## config.mk

```make
export PLATFORM = asap7
export DESIGN_NAME = rv32_e_muldiv_unit_flat
export DESIGN_NICKNAME = d
export VERILOG_FILES = /design/src/rtl/rv32_e_muldiv_unit_if.sv /design/src/rtl/rv32_e_muldiv_unit.sv /design/src/flat_wrapper.sv
export SDC_FILE = /design/constraint.sdc
export NUM_CORES = 2
export LEC_CHECK = 0
export ABC_AREA = 1
export BUFFER_PORTS_ARGS = -buffer_cell BUFx2_ASAP7_75t_R
export CORE_MARGIN = 3
export CORE_UTILIZATION = 45
export CORNER = BC
export DETAILED_ROUTE_END_ITERATION = 6
export PLACE_DENSITY = 0.64
export SKIP_LAST_GASP = 1
export SYNTH_ARGS = -nofsm -noshare
export SYNTH_HDL_FRONTEND = slang
export SYNTH_SLANG_ARGS = --single-unit
```

## constraint.sdc

```tcl
# times in ps, capacitances in fF
create_clock -name clk_i -period 1590 [get_ports clk_i]
set_input_delay 238.5 -clock clk_i [delete_from_list [all_inputs] [get_ports clk_i]]
set_output_delay 238.5 -clock clk_i [all_outputs]
set_load 1 [all_outputs]
```

## src/rtl/rv32_e_muldiv_unit_if.sv

```systemverilog
// Request/response bundle for the RV32M execute-stage unit.
// slave = the unit, master = the issuing pipeline and result consumer.
`ifndef ALU_CONTROL_WIDTH
`define ALU_CONTROL_WIDTH 5
`define ALU_ADD    5'd0
`define ALU_MUL    5'd10
`define ALU_MULH   5'd11
`define ALU_MULHSU 5'd12
`define ALU_MULHU  5'd13
`define ALU_DIV    5'd14
`define ALU_DIVU   5'd15
`define ALU_REM    5'd16
`define ALU_REMU   5'd17
`endif

interface rv32_e_muldiv_unit_if #(
  parameter int XLEN      = 32,
  parameter int TAG_WIDTH = 5
);
  logic                          flush_i;
  logic                          valid_i;
  logic                          ready_o;
  logic [`ALU_CONTROL_WIDTH-1:0] alu_control_i;
  logic [XLEN-1:0]               src_a_i;
  logic [XLEN-1:0]               src_b_i;
  logic [TAG_WIDTH-1:0]          rd_i;
  logic                          valid_o;
  logic                          ready_i;
  logic [XLEN-1:0]               result_o;
  logic [TAG_WIDTH-1:0]          rd_o;
  logic                          busy_o;

  modport master (
    output flush_i, valid_i, alu_control_i, src_a_i, src_b_i, rd_i, ready_i,
    input  ready_o, valid_o, result_o, rd_o, busy_o
  );
  modport slave (
    input  flush_i, valid_i, alu_control_i, src_a_i, src_b_i, rd_i, ready_i,
    output ready_o, valid_o, result_o, rd_o, busy_o
  );
endinterface

```

## src/rtl/rv32_e_muldiv_unit.sv

```systemverilog
// Multi-cycle RV32M unit: 2-cycle multiply, 32-step restoring divide,
// divide-by-zero and signed overflow resolved at accept.
`ifndef ALU_CONTROL_WIDTH
`define ALU_CONTROL_WIDTH 5
`define ALU_ADD    5'd0
`define ALU_MUL    5'd10
`define ALU_MULH   5'd11
`define ALU_MULHSU 5'd12
`define ALU_MULHU  5'd13
`define ALU_DIV    5'd14
`define ALU_DIVU   5'd15
`define ALU_REM    5'd16
`define ALU_REMU   5'd17
`endif

module rv32_e_muldiv_unit #(
  parameter int XLEN      = 32,
  parameter int TAG_WIDTH = 5
) (
  input logic clk_i,
  input logic rst_i,
  rv32_e_muldiv_unit_if.slave bus
);
  typedef enum logic [2:0] {IDLE, MUL, DIV, FIX, DONE} state_t;
  state_t state, state_n;

  // op encoding: 0 mul, 1 mulh, 2 mulhsu, 3 mulhu, 4 div, 5 divu, 6 rem, 7 remu
  logic [2:0]           op_d, op_q;
  logic                 legal, accept;
  logic [XLEN-1:0]      acc, dvs, rem;
  logic [TAG_WIDTH-1:0] rd_q;
  logic [4:0]           cnt;
  logic                 q_neg, r_neg;

  always_comb begin
    legal = 1'b1;
    op_d  = 3'd0;
    case (bus.alu_control_i)
      `ALU_MUL:    op_d = 3'd0;
      `ALU_MULH:   op_d = 3'd1;
      `ALU_MULHSU: op_d = 3'd2;
      `ALU_MULHU:  op_d = 3'd3;
      `ALU_DIV:    op_d = 3'd4;
      `ALU_DIVU:   op_d = 3'd5;
      `ALU_REM:    op_d = 3'd6;
      `ALU_REMU:   op_d = 3'd7;
      default:     legal = 1'b0;
    endcase
  end

  assign accept = (state == IDLE) && bus.valid_i && !bus.flush_i && legal;

  logic            sgn_div, div_zero, div_ovf;
  logic [XLEN-1:0] abs_a, abs_b;
  assign sgn_div  = !op_d[0];
  assign div_zero = (bus.src_b_i == '0);
  assign div_ovf  = sgn_div && (bus.src_a_i == {1'b1, {(XLEN-1){1'b0}}}) && (bus.src_b_i == '1);
  assign abs_a    = (sgn_div && bus.src_a_i[XLEN-1]) ? -bus.src_a_i : bus.src_a_i;
  assign abs_b    = (sgn_div && bus.src_b_i[XLEN-1]) ? -bus.src_b_i : bus.src_b_i;

  // Multiply operands live in acc/dvs; MULHU zero-extends a, only MUL/MULH sign-extend b.
  logic signed [XLEN:0]     ae, be;
  logic signed [2*XLEN-1:0] prod;
  assign ae   = {(op_q != 3'd3) & acc[XLEN-1], acc};
  assign be   = {!op_q[1] & dvs[XLEN-1], dvs};
  assign prod = $signed({{(XLEN-1){ae[XLEN]}}, ae}) * $signed({{(XLEN-1){be[XLEN]}}, be});

  logic [XLEN:0] rem_sh, diff;
  logic          ge;
  assign rem_sh = {rem, acc[XLEN-1]};
  assign diff   = rem_sh - {1'b0, dvs};
  assign ge     = !diff[XLEN];

  always_ff @(posedge clk_i or posedge rst_i) begin
    if (rst_i) state <= IDLE;
    else       state <= state_n;
  end

  always_comb begin
    state_n = state;
    case (state)
      IDLE:    if (accept) state_n = !op_d[2] ? MUL : ((div_zero || div_ovf) ? FIX : DIV);
      MUL:     state_n = DONE;
      DIV:     if (cnt == '0) state_n = FIX;
      FIX:     state_n = DONE;
      DONE:    if (bus.ready_i) state_n = IDLE;
      default: state_n = IDLE;
    endcase
    if (bus.flush_i && state != IDLE) state_n = IDLE;
  end

  always_ff @(posedge clk_i or posedge rst_i) begin
    if (rst_i) begin
      op_q <= '0; acc <= '0; dvs <= '0; rem <= '0; rd_q <= '0; cnt <= '0;
      q_neg <= 1'b0; r_neg <= 1'b0;
      bus.result_o <= '0; bus.rd_o <= '0;
    end else begin
      case (state)
        IDLE: if (accept) begin
          op_q  <= op_d;
          rd_q  <= bus.rd_i;
          cnt   <= 5'd31;
          q_neg <= 1'b0;
          r_neg <= 1'b0;
          if (!op_d[2]) begin
            acc <= bus.src_a_i;
            dvs <= bus.src_b_i;
          end else if (div_zero) begin
            acc <= '1;
            rem <= bus.src_a_i;
          end else if (div_ovf) begin
            acc <= {1'b1, {(XLEN-1){1'b0}}};
            rem <= '0;
          end else begin
            acc   <= abs_a;
            dvs   <= abs_b;
            rem   <= '0;
            q_neg <= sgn_div && (bus.src_a_i[XLEN-1] ^ bus.src_b_i[XLEN-1]);
            r_neg <= sgn_div && bus.src_a_i[XLEN-1];
          end
        end
        MUL: if (!bus.flush_i) begin
          bus.result_o <= (op_q == 3'd0) ? prod[XLEN-1:0] : prod[2*XLEN-1:XLEN];
          bus.rd_o     <= rd_q;
        end
        DIV: begin
          rem <= ge ? diff[XLEN-1:0] : rem_sh[XLEN-1:0];
          acc <= {acc[XLEN-2:0], ge};
          cnt <= cnt - 5'd1;
        end
        FIX: if (!bus.flush_i) begin
          bus.result_o <= op_q[1] ? (r_neg ? -rem : rem) : (q_neg ? -acc : acc);
          bus.rd_o     <= rd_q;
        end
        default: ;
      endcase
    end
  end

  assign bus.ready_o = (state == IDLE);
  assign bus.busy_o  = (state != IDLE);
  assign bus.valid_o = (state == DONE);
endmodule

```

## src/flat_wrapper.sv

```systemverilog
// flat-port wrapper written by rule: the top's interface ports become plain ports
module rv32_e_muldiv_unit_flat 
#(
  parameter int XLEN      = 32,
  parameter int TAG_WIDTH = 5
)
  (clk_i, rst_i, bus_flush_i, bus_valid_i, bus_alu_control_i, bus_src_a_i, bus_src_b_i, bus_rd_i, bus_ready_i, bus_ready_o, bus_valid_o, bus_result_o, bus_rd_o, bus_busy_o);
  rv32_e_muldiv_unit_if #(.XLEN(XLEN), .TAG_WIDTH(TAG_WIDTH)) bus_i ();
  input logic clk_i;
  input logic rst_i;
  input wire logic [$bits(bus_i.flush_i)-1:0] bus_flush_i;
  input wire logic [$bits(bus_i.valid_i)-1:0] bus_valid_i;
  input wire logic [$bits(bus_i.alu_control_i)-1:0] bus_alu_control_i;
  input wire logic [$bits(bus_i.src_a_i)-1:0] bus_src_a_i;
  input wire logic [$bits(bus_i.src_b_i)-1:0] bus_src_b_i;
  input wire logic [$bits(bus_i.rd_i)-1:0] bus_rd_i;
  input wire logic [$bits(bus_i.ready_i)-1:0] bus_ready_i;
  output wire logic [$bits(bus_i.ready_o)-1:0] bus_ready_o;
  output wire logic [$bits(bus_i.valid_o)-1:0] bus_valid_o;
  output wire logic [$bits(bus_i.result_o)-1:0] bus_result_o;
  output wire logic [$bits(bus_i.rd_o)-1:0] bus_rd_o;
  output wire logic [$bits(bus_i.busy_o)-1:0] bus_busy_o;
  assign bus_i.flush_i = bus_flush_i;
  assign bus_i.valid_i = bus_valid_i;
  assign bus_i.alu_control_i = bus_alu_control_i;
  assign bus_i.src_a_i = bus_src_a_i;
  assign bus_i.src_b_i = bus_src_b_i;
  assign bus_i.rd_i = bus_rd_i;
  assign bus_i.ready_i = bus_ready_i;
  assign bus_ready_o = bus_i.ready_o;
  assign bus_valid_o = bus_i.valid_o;
  assign bus_result_o = bus_i.result_o;
  assign bus_rd_o = bus_i.rd_o;
  assign bus_busy_o = bus_i.busy_o;
  rv32_e_muldiv_unit #(.XLEN(XLEN), .TAG_WIDTH(TAG_WIDTH)) u_core (.clk_i(clk_i), .rst_i(rst_i), .bus(bus_i));
endmodule
```

After elaboration in Yosys (flattened, before gate mapping)
Cells that the tools add are included.
W data, S select, Z words.
{"block": "totals", "register_bits": 151}
{"block": "op_classes", "n_eq_ne": 24, "n_mux": 39, "n_bitwise": 4, "n_reduce_logical": 30, "add_sub_neg": 6, "n_mul": 1}
{"operator": "$mux W32", "n": 19}
{"operator": "$pmux W32 S2", "n": 3}
{"operator": "$neg A32 Y32", "n": 4}
{"operator": "$eq A32 B32 Y1 const B", "n": 2}
{"operator": "$mul A33 B33 Y64", "n": 1}
{"operator": "$sub A33 B32 Y33", "n": 1}
{"operator": "$logic_not A32 Y1", "n": 1}
{"operator": "$eq A5 B4 Y1 const B", "n": 6}
{"operator": "$pmux W3 S7", "n": 1}
{"operator": "$mux W3", "n": 5}
{"operator": "$pmux W3 S4", "n": 1}
{"operator": "$eq A5 B5 Y1 const B", "n": 2}
{"operator": "$pmux W5 S2", "n": 1}
{"operator": "$logic_and A1 B1 Y1", "n": 9}
{"operator": "$reduce_and A3 Y1", "n": 3}
{"operator": "$mux W1", "n": 8}
{"operator": "$ne A2 B2 Y1 const B", "n": 4}
{"operator": "$reduce_or A8 Y1", "n": 1}
{"operator": "$eq A3 B2 Y1 const B", "n": 2}
{"operator": "$logic_not A3 Y1", "n": 2}
{"operator": "$ne A3 B1 Y1 const B", "n": 2}
{"operator": "$ne A3 B2 Y1 const B", "n": 2}
{"operator": "$reduce_and A2 Y1", "n": 3}
{"operator": "$logic_not A5 Y1", "n": 1}
{"operator": "14 further kinds", "n": 20}

Depth between registers and ports, before layout
{"block": "logic_depth", "word_depth": 11, "depth_mapped": 37}

Least setup slack after synthesis
Ideal clock, no wire load.
{"block": "synth_timing", "kind": "register -> register", "start": "reg u_core.acc[31]", "end": "reg, netlist name u_core.bus.result_o[30]", "stages_incl_launch_ff": 33, "t_required_ps": 1574.8, "setup_slack_ps": 801.2, "arrival_ps": 773.7, "path_cell_list": "DFFASRHQNx1 BUFx6f BUFx2 BUFx2 NOR2x1 AND2x2 FAx1 BUFx2 INVx1 AO21x1 BUFx4f INVx3 NOR2x2 NOR2x1 XOR2x2 FAx1 INVx1 FAx1 INVx1 FAx1 INVx1 FAx1 XOR2x2 AO21x1 AO21x1 AO21x1 NAND2x1 OA211x2 OA21x2 OA21x2 OR2x2 AOI21x1 OAI21x1"}
{"block": "synth_via", "elab_chain_len": 5}
{"element": "from (decl)", "line_no": "rv32_e_muldiv_unit.sv:30", "rtl": "logic [XLEN-1:0] acc, dvs, rem;"}
{"element": "from (signal assigned)", "line_no": "rv32_e_muldiv_unit.sv:106", "rtl": "acc <= bus.src_a_i;"}
{"element": "from (signal assigned)", "line_no": "rv32_e_muldiv_unit.sv:112", "rtl": "acc <= {1'b1, {(XLEN-1){1'b0}}};"}
{"element": "from (signal assigned)", "line_no": "rv32_e_muldiv_unit.sv:115", "rtl": "acc <= abs_a;"}
{"element": "$and A1 B1 Y1", "line_no": "rv32_e_muldiv_unit.sv:64", "rtl": "assign ae = {(op_q != 3'd3) & acc[XLEN-1], acc};"}
{"element": "$mul A33 B33 Y64 (*)", "line_no": "rv32_e_muldiv_unit.sv:66", "rtl": "assign prod = $signed({{(XLEN-1){ae[XLEN]}}, ae}) * $signed({{(XLEN-1){be[XLEN]}}, be});"}
{"element": "$mux W32 (*)", "line_no": "rv32_e_muldiv_unit.sv:123", "rtl": "bus.result_o <= (op_q == 3'd0) ? prod[XLEN-1:0] : prod[2*XLEN-1:XLEN];"}
{"element": "$mux W32 (*)", "line_no": "rv32_e_muldiv_unit.sv:122", "rtl": "MUL: if (!bus.flush_i) begin"}
{"element": "$pmux W32 S2 (*)", "line_no": "rv32_e_muldiv_unit.sv:98", "rtl": "case (state)"}
Mark *: on every way between the ends. The rest lies on a longest branch, timed or not. The select of a mux whose other input is x is not followed.
A chain may end at the register's enable or synchronous reset.

Worst setup path after layout
{"block": "layout_timing", "start": "reg u_core.op_q[1]", "end": "reg, netlist name u_core.bus.result_o[31]"}
{"block": "layout_via", "elab_chain_len": 6, "elab_cells_between_ends": 11}
{"element": "from (decl)", "line_no": "rv32_e_muldiv_unit.sv:28", "rtl": "logic [2:0] op_d, op_q;"}
{"element": "from (signal assigned)", "line_no": "rv32_e_muldiv_unit.sv:100", "rtl": "op_q <= op_d;"}
{"element": "$ne A3 B2 Y1 / $logic_not A1 Y1 (equally long branches)", "line_no": "rv32_e_muldiv_unit.sv:64, rv32_e_muldiv_unit.sv:65"}
{"element": "$and A1 B1 Y1 (on tied branches)", "line_no": "rv32_e_muldiv_unit.sv:64, rv32_e_muldiv_unit.sv:65"}
{"element": "$mul A33 B33 Y64", "line_no": "rv32_e_muldiv_unit.sv:66"}
{"element": "$mux W32", "line_no": "rv32_e_muldiv_unit.sv:123"}
{"element": "$mux W32", "line_no": "rv32_e_muldiv_unit.sv:122"}
{"element": "$pmux W32 S2 (*)", "line_no": "rv32_e_muldiv_unit.sv:98"}
Marked as above.

==> reports/summary.txt <==
Post-DRT Antenna Nets -> 0
Worst-Margin Slew -> 256 ps
Core Region -> 0.00168 sq mm
Data arrival, critical path -> 1068 ps
Synth Warn # -> 1
die area -> 0.00223 sq mm
Worst path slowest cell -> DFFASRHQNx1
DPL Wire Length -> 16,800 microns
Worst Setup End Kind -> flop
nets -> 8,343
die width -> 47.2 microns
worst r2r src -> u_core.op_q[1]
final hold vios -> 0
#FFs+latches synth -> 151
most used cell, CP -> FAx1
CTS H-tree lvls -> 4
count of cell types in the netlist -> 47
vias after detailed routing -> 55,140
Overall Global Routing Usage -> 11.1%
syn_area_per_cell -> 0.106 sq um
setup_tns -> 0 ps
Clock Sinks -> 151
CTS resizes -> 0
Worst Hold Depth -> 1
I/O Pins -> 119
cts hold-fix bufs -> 0
area of the multi-input gates -> 584 sq um
Initial Utilization -> 45.5%
drt wl/cell -> 2.67 microns
CTS clk-pin slew, worst paths -> 13 ps
Final min period -> 1011 ps
worst hold path type -> flop to flop
number of cell rows -> 151
clock latency on the worst-skew pair -> 79 ps
fin. max-slew vios -> 0
CTS Root Cell -> BUFx8
final wirelength -> 20,300 microns
antenna cells -> 0
Hold EP -> u_core.bus.result_o[12]
drt first-iter violations -> 1,356
startpoint types -> flop
CP Max Fanout -> 38
register area -> 57.2 sq um
DR pass1 iterations -> 4
synthesis-to-layout area growth -> 1.79%
CP max stage delay -> 102 ps
RSZ-0062 raised after global routing -> no
Vert. Die Dim -> 47.2 microns
CTS tree -> built
DR vias/cell -> 7.24
Synth Cell Area -> 764 sq um
clk buf depth -> 2
via count of the first global-routing pass -> 52,360
max cap viols -> 0
Cells after Synth -> 7,230
Placer Congestion -> 0.626
R2R setup slack -> 579 ps
pin count of the biggest net entering global routing -> 105
Hold Startpoint -> u_core.bus.result_o[12]
grt total ovfl -> 0
share of cells above drive strength 1 -> 17.1%
# fillers -> 8,863
M4 Routed Length -> 3680 microns
Post-CTS Setup Bufs -> 0
WL M3 -> 9880 microns
post-synthesis sequential area ratio -> 7.50%
total CTS buffers -> 17
RR Endpoint -> u_core.bus.result_o[31]
FMAX -> 0.989 GHz
wire length of the first global-routing pass -> 30,700 microns
r2r worst-path depth -> 28
Tcrit/Tclk final -> 63.6%
wl on M2 -> 6290 microns
drt drc -> 0
Max-Slew Margin vs Limit -> 20.1%
Port Buffers -> 118
final setup violating endpoints -> 0
clock skew -> 20.0 ps
Setup CP Type -> flop to flop
Critical Path RT -> 1647 ps
status -> complete, no violations
[cell type report]
cell class              instances  share of cell area (%)
tie cells                     151                   0.850
well taps                     378                    1.42
clock inverters                12                   0.353
multi-input cells            4573                    75.1
inverters                    2132                    12.0
flip-flops and latches        151                    7.36
clock buffers                  20                   0.732
repair buffers                204                    2.14
[per-stage QoR]
stage | setup slack (ps) | area [sq um] | cells | util (%) | hold slack, ps
after floorplan | 801 | 770 | 7380 | - | 37.9
after global placement | 623 | 769 | 7589 | 45.8 | 39.4
after detailed placement | 613 | 769 | 7589 | 45.8 | 39.1
after CTS | 582 | 777 | 7621 | 46.3 | 40.1
after global routing | 555 | 777 | 7621 | 46.3 | 41.0
final | 579 | 777 | 7621 | 46.3 | 41.4
[worst max-delay path: cells and delay by family, from the launching register on]
kind | cells | cell delay [ps]
compound gates | 7 | 101
xor+xnor | 3 | 138
fa+ha+maj | 5 | 258
buf+inv | 6 | 161
flops | 1 | 102
simple gates | 7 | 184
[sequential cells by signal (all words and copies together) (netlist names)]
name                 cells
u_core.bus.rd_o          5
u_core.state             3
u_core.dvs              32
u_core.bus.result_o     32
u_core.rem              32
u_core.acc              32
u_core.rd_q              5
u_core.r_neg             1
u_core.q_neg             1
u_core.op_q              3
u_core.cnt               5
[cells in the mapped netlist, drive strengths merged]
library cell  instances  share of area [%]
AND5                  5              0.076
MAJ                  15               0.26
AOI221                7               0.19
AOI22                10               0.19
NAND3                19               0.40
AND2                265                3.1
AO221                 9               0.17
AO32                 57               0.87
OA211                16               0.24
XOR2                443                9.3
OR4                   9               0.12
FA                 1034                 28
NAND2               277                3.4
DFFASRHQN           151                7.5
NOR2               1322                 15
TIEHI                 1             0.0057
OAI22                36               0.69
AND3                112                1.3
OAI21               176                2.7
AOI211                3              0.069
AO22                  7               0.12
OA21                108                1.4
AO21                323                3.7
AOI21               186                2.8
XNOR2                78                1.6
BUF                 373                3.8
INV                2132                 12
OR5                   5              0.076
NOR3                  9               0.22
AND4                 18               0.24
OR2                  16               0.18
OR3                   8              0.092
[logic make-up after synthesis]
kind of cell / synth area share, %
flip-flops: 7.50
AO/OA/AOI/OAI: 13.2
other: 0.00573
adder cells (fa/ha/maj): 27.9
buffers and inverters: 16.0
XOR/XNOR: 10.9
AND/OR/NAND/NOR: 24.4
[worst max path at each step]
stage	from	endpoint	slack [ps]	depth (start not counted)
after global routing	u_core.op_q[1]	u_core.bus.result_o[31]	555	28
after global placement	u_core.op_q[1]	u_core.bus.result_o[31]	623	28
after CTS	u_core.op_q[1]	u_core.bus.result_o[31]	582	28
after floorplan	u_core.acc[31]	u_core.bus.result_o[30]	801	32
after detailed placement	u_core.op_q[1]	u_core.bus.result_o[31]	613	28
final	u_core.op_q[1]	u_core.bus.result_o[31]	579	28
[routing by layer]
metal / vias to the layer above / global-route usage (%) / part of all wire, %
M1: 18404 / - / -
M2: 31915 / 24.6 / 31
M3: 4485 / 22.3 / 49
M4: 320 / 5.55 / 18
M5: 14 / 1.53 / 2.1
M6: 2 / 0.137 / 0.18
M7: - / 0.0174 / 0.015
[cell usage in the layout, fill, tap and decap left out, types with 78 or more instances in the layout]
cell type / count
NAND2x1: 253
OA21x2: 108
AO21x1: 322
AND2x2: 262
DFFASRHQNx1: 151
XNOR2x2: 78
AOI21x1: 186
BUFx2: 120
AND3x1: 108
NOR2x1: 1309
FAx1: 1034
TIEHIx1: 151
INVx1: 2118
OAI21x1: 176
XOR2x2: 443
Power is left out: the tool's default activity adds up to more than one toggle a clock period on the data nets, which glitch-free logic cannot reach.
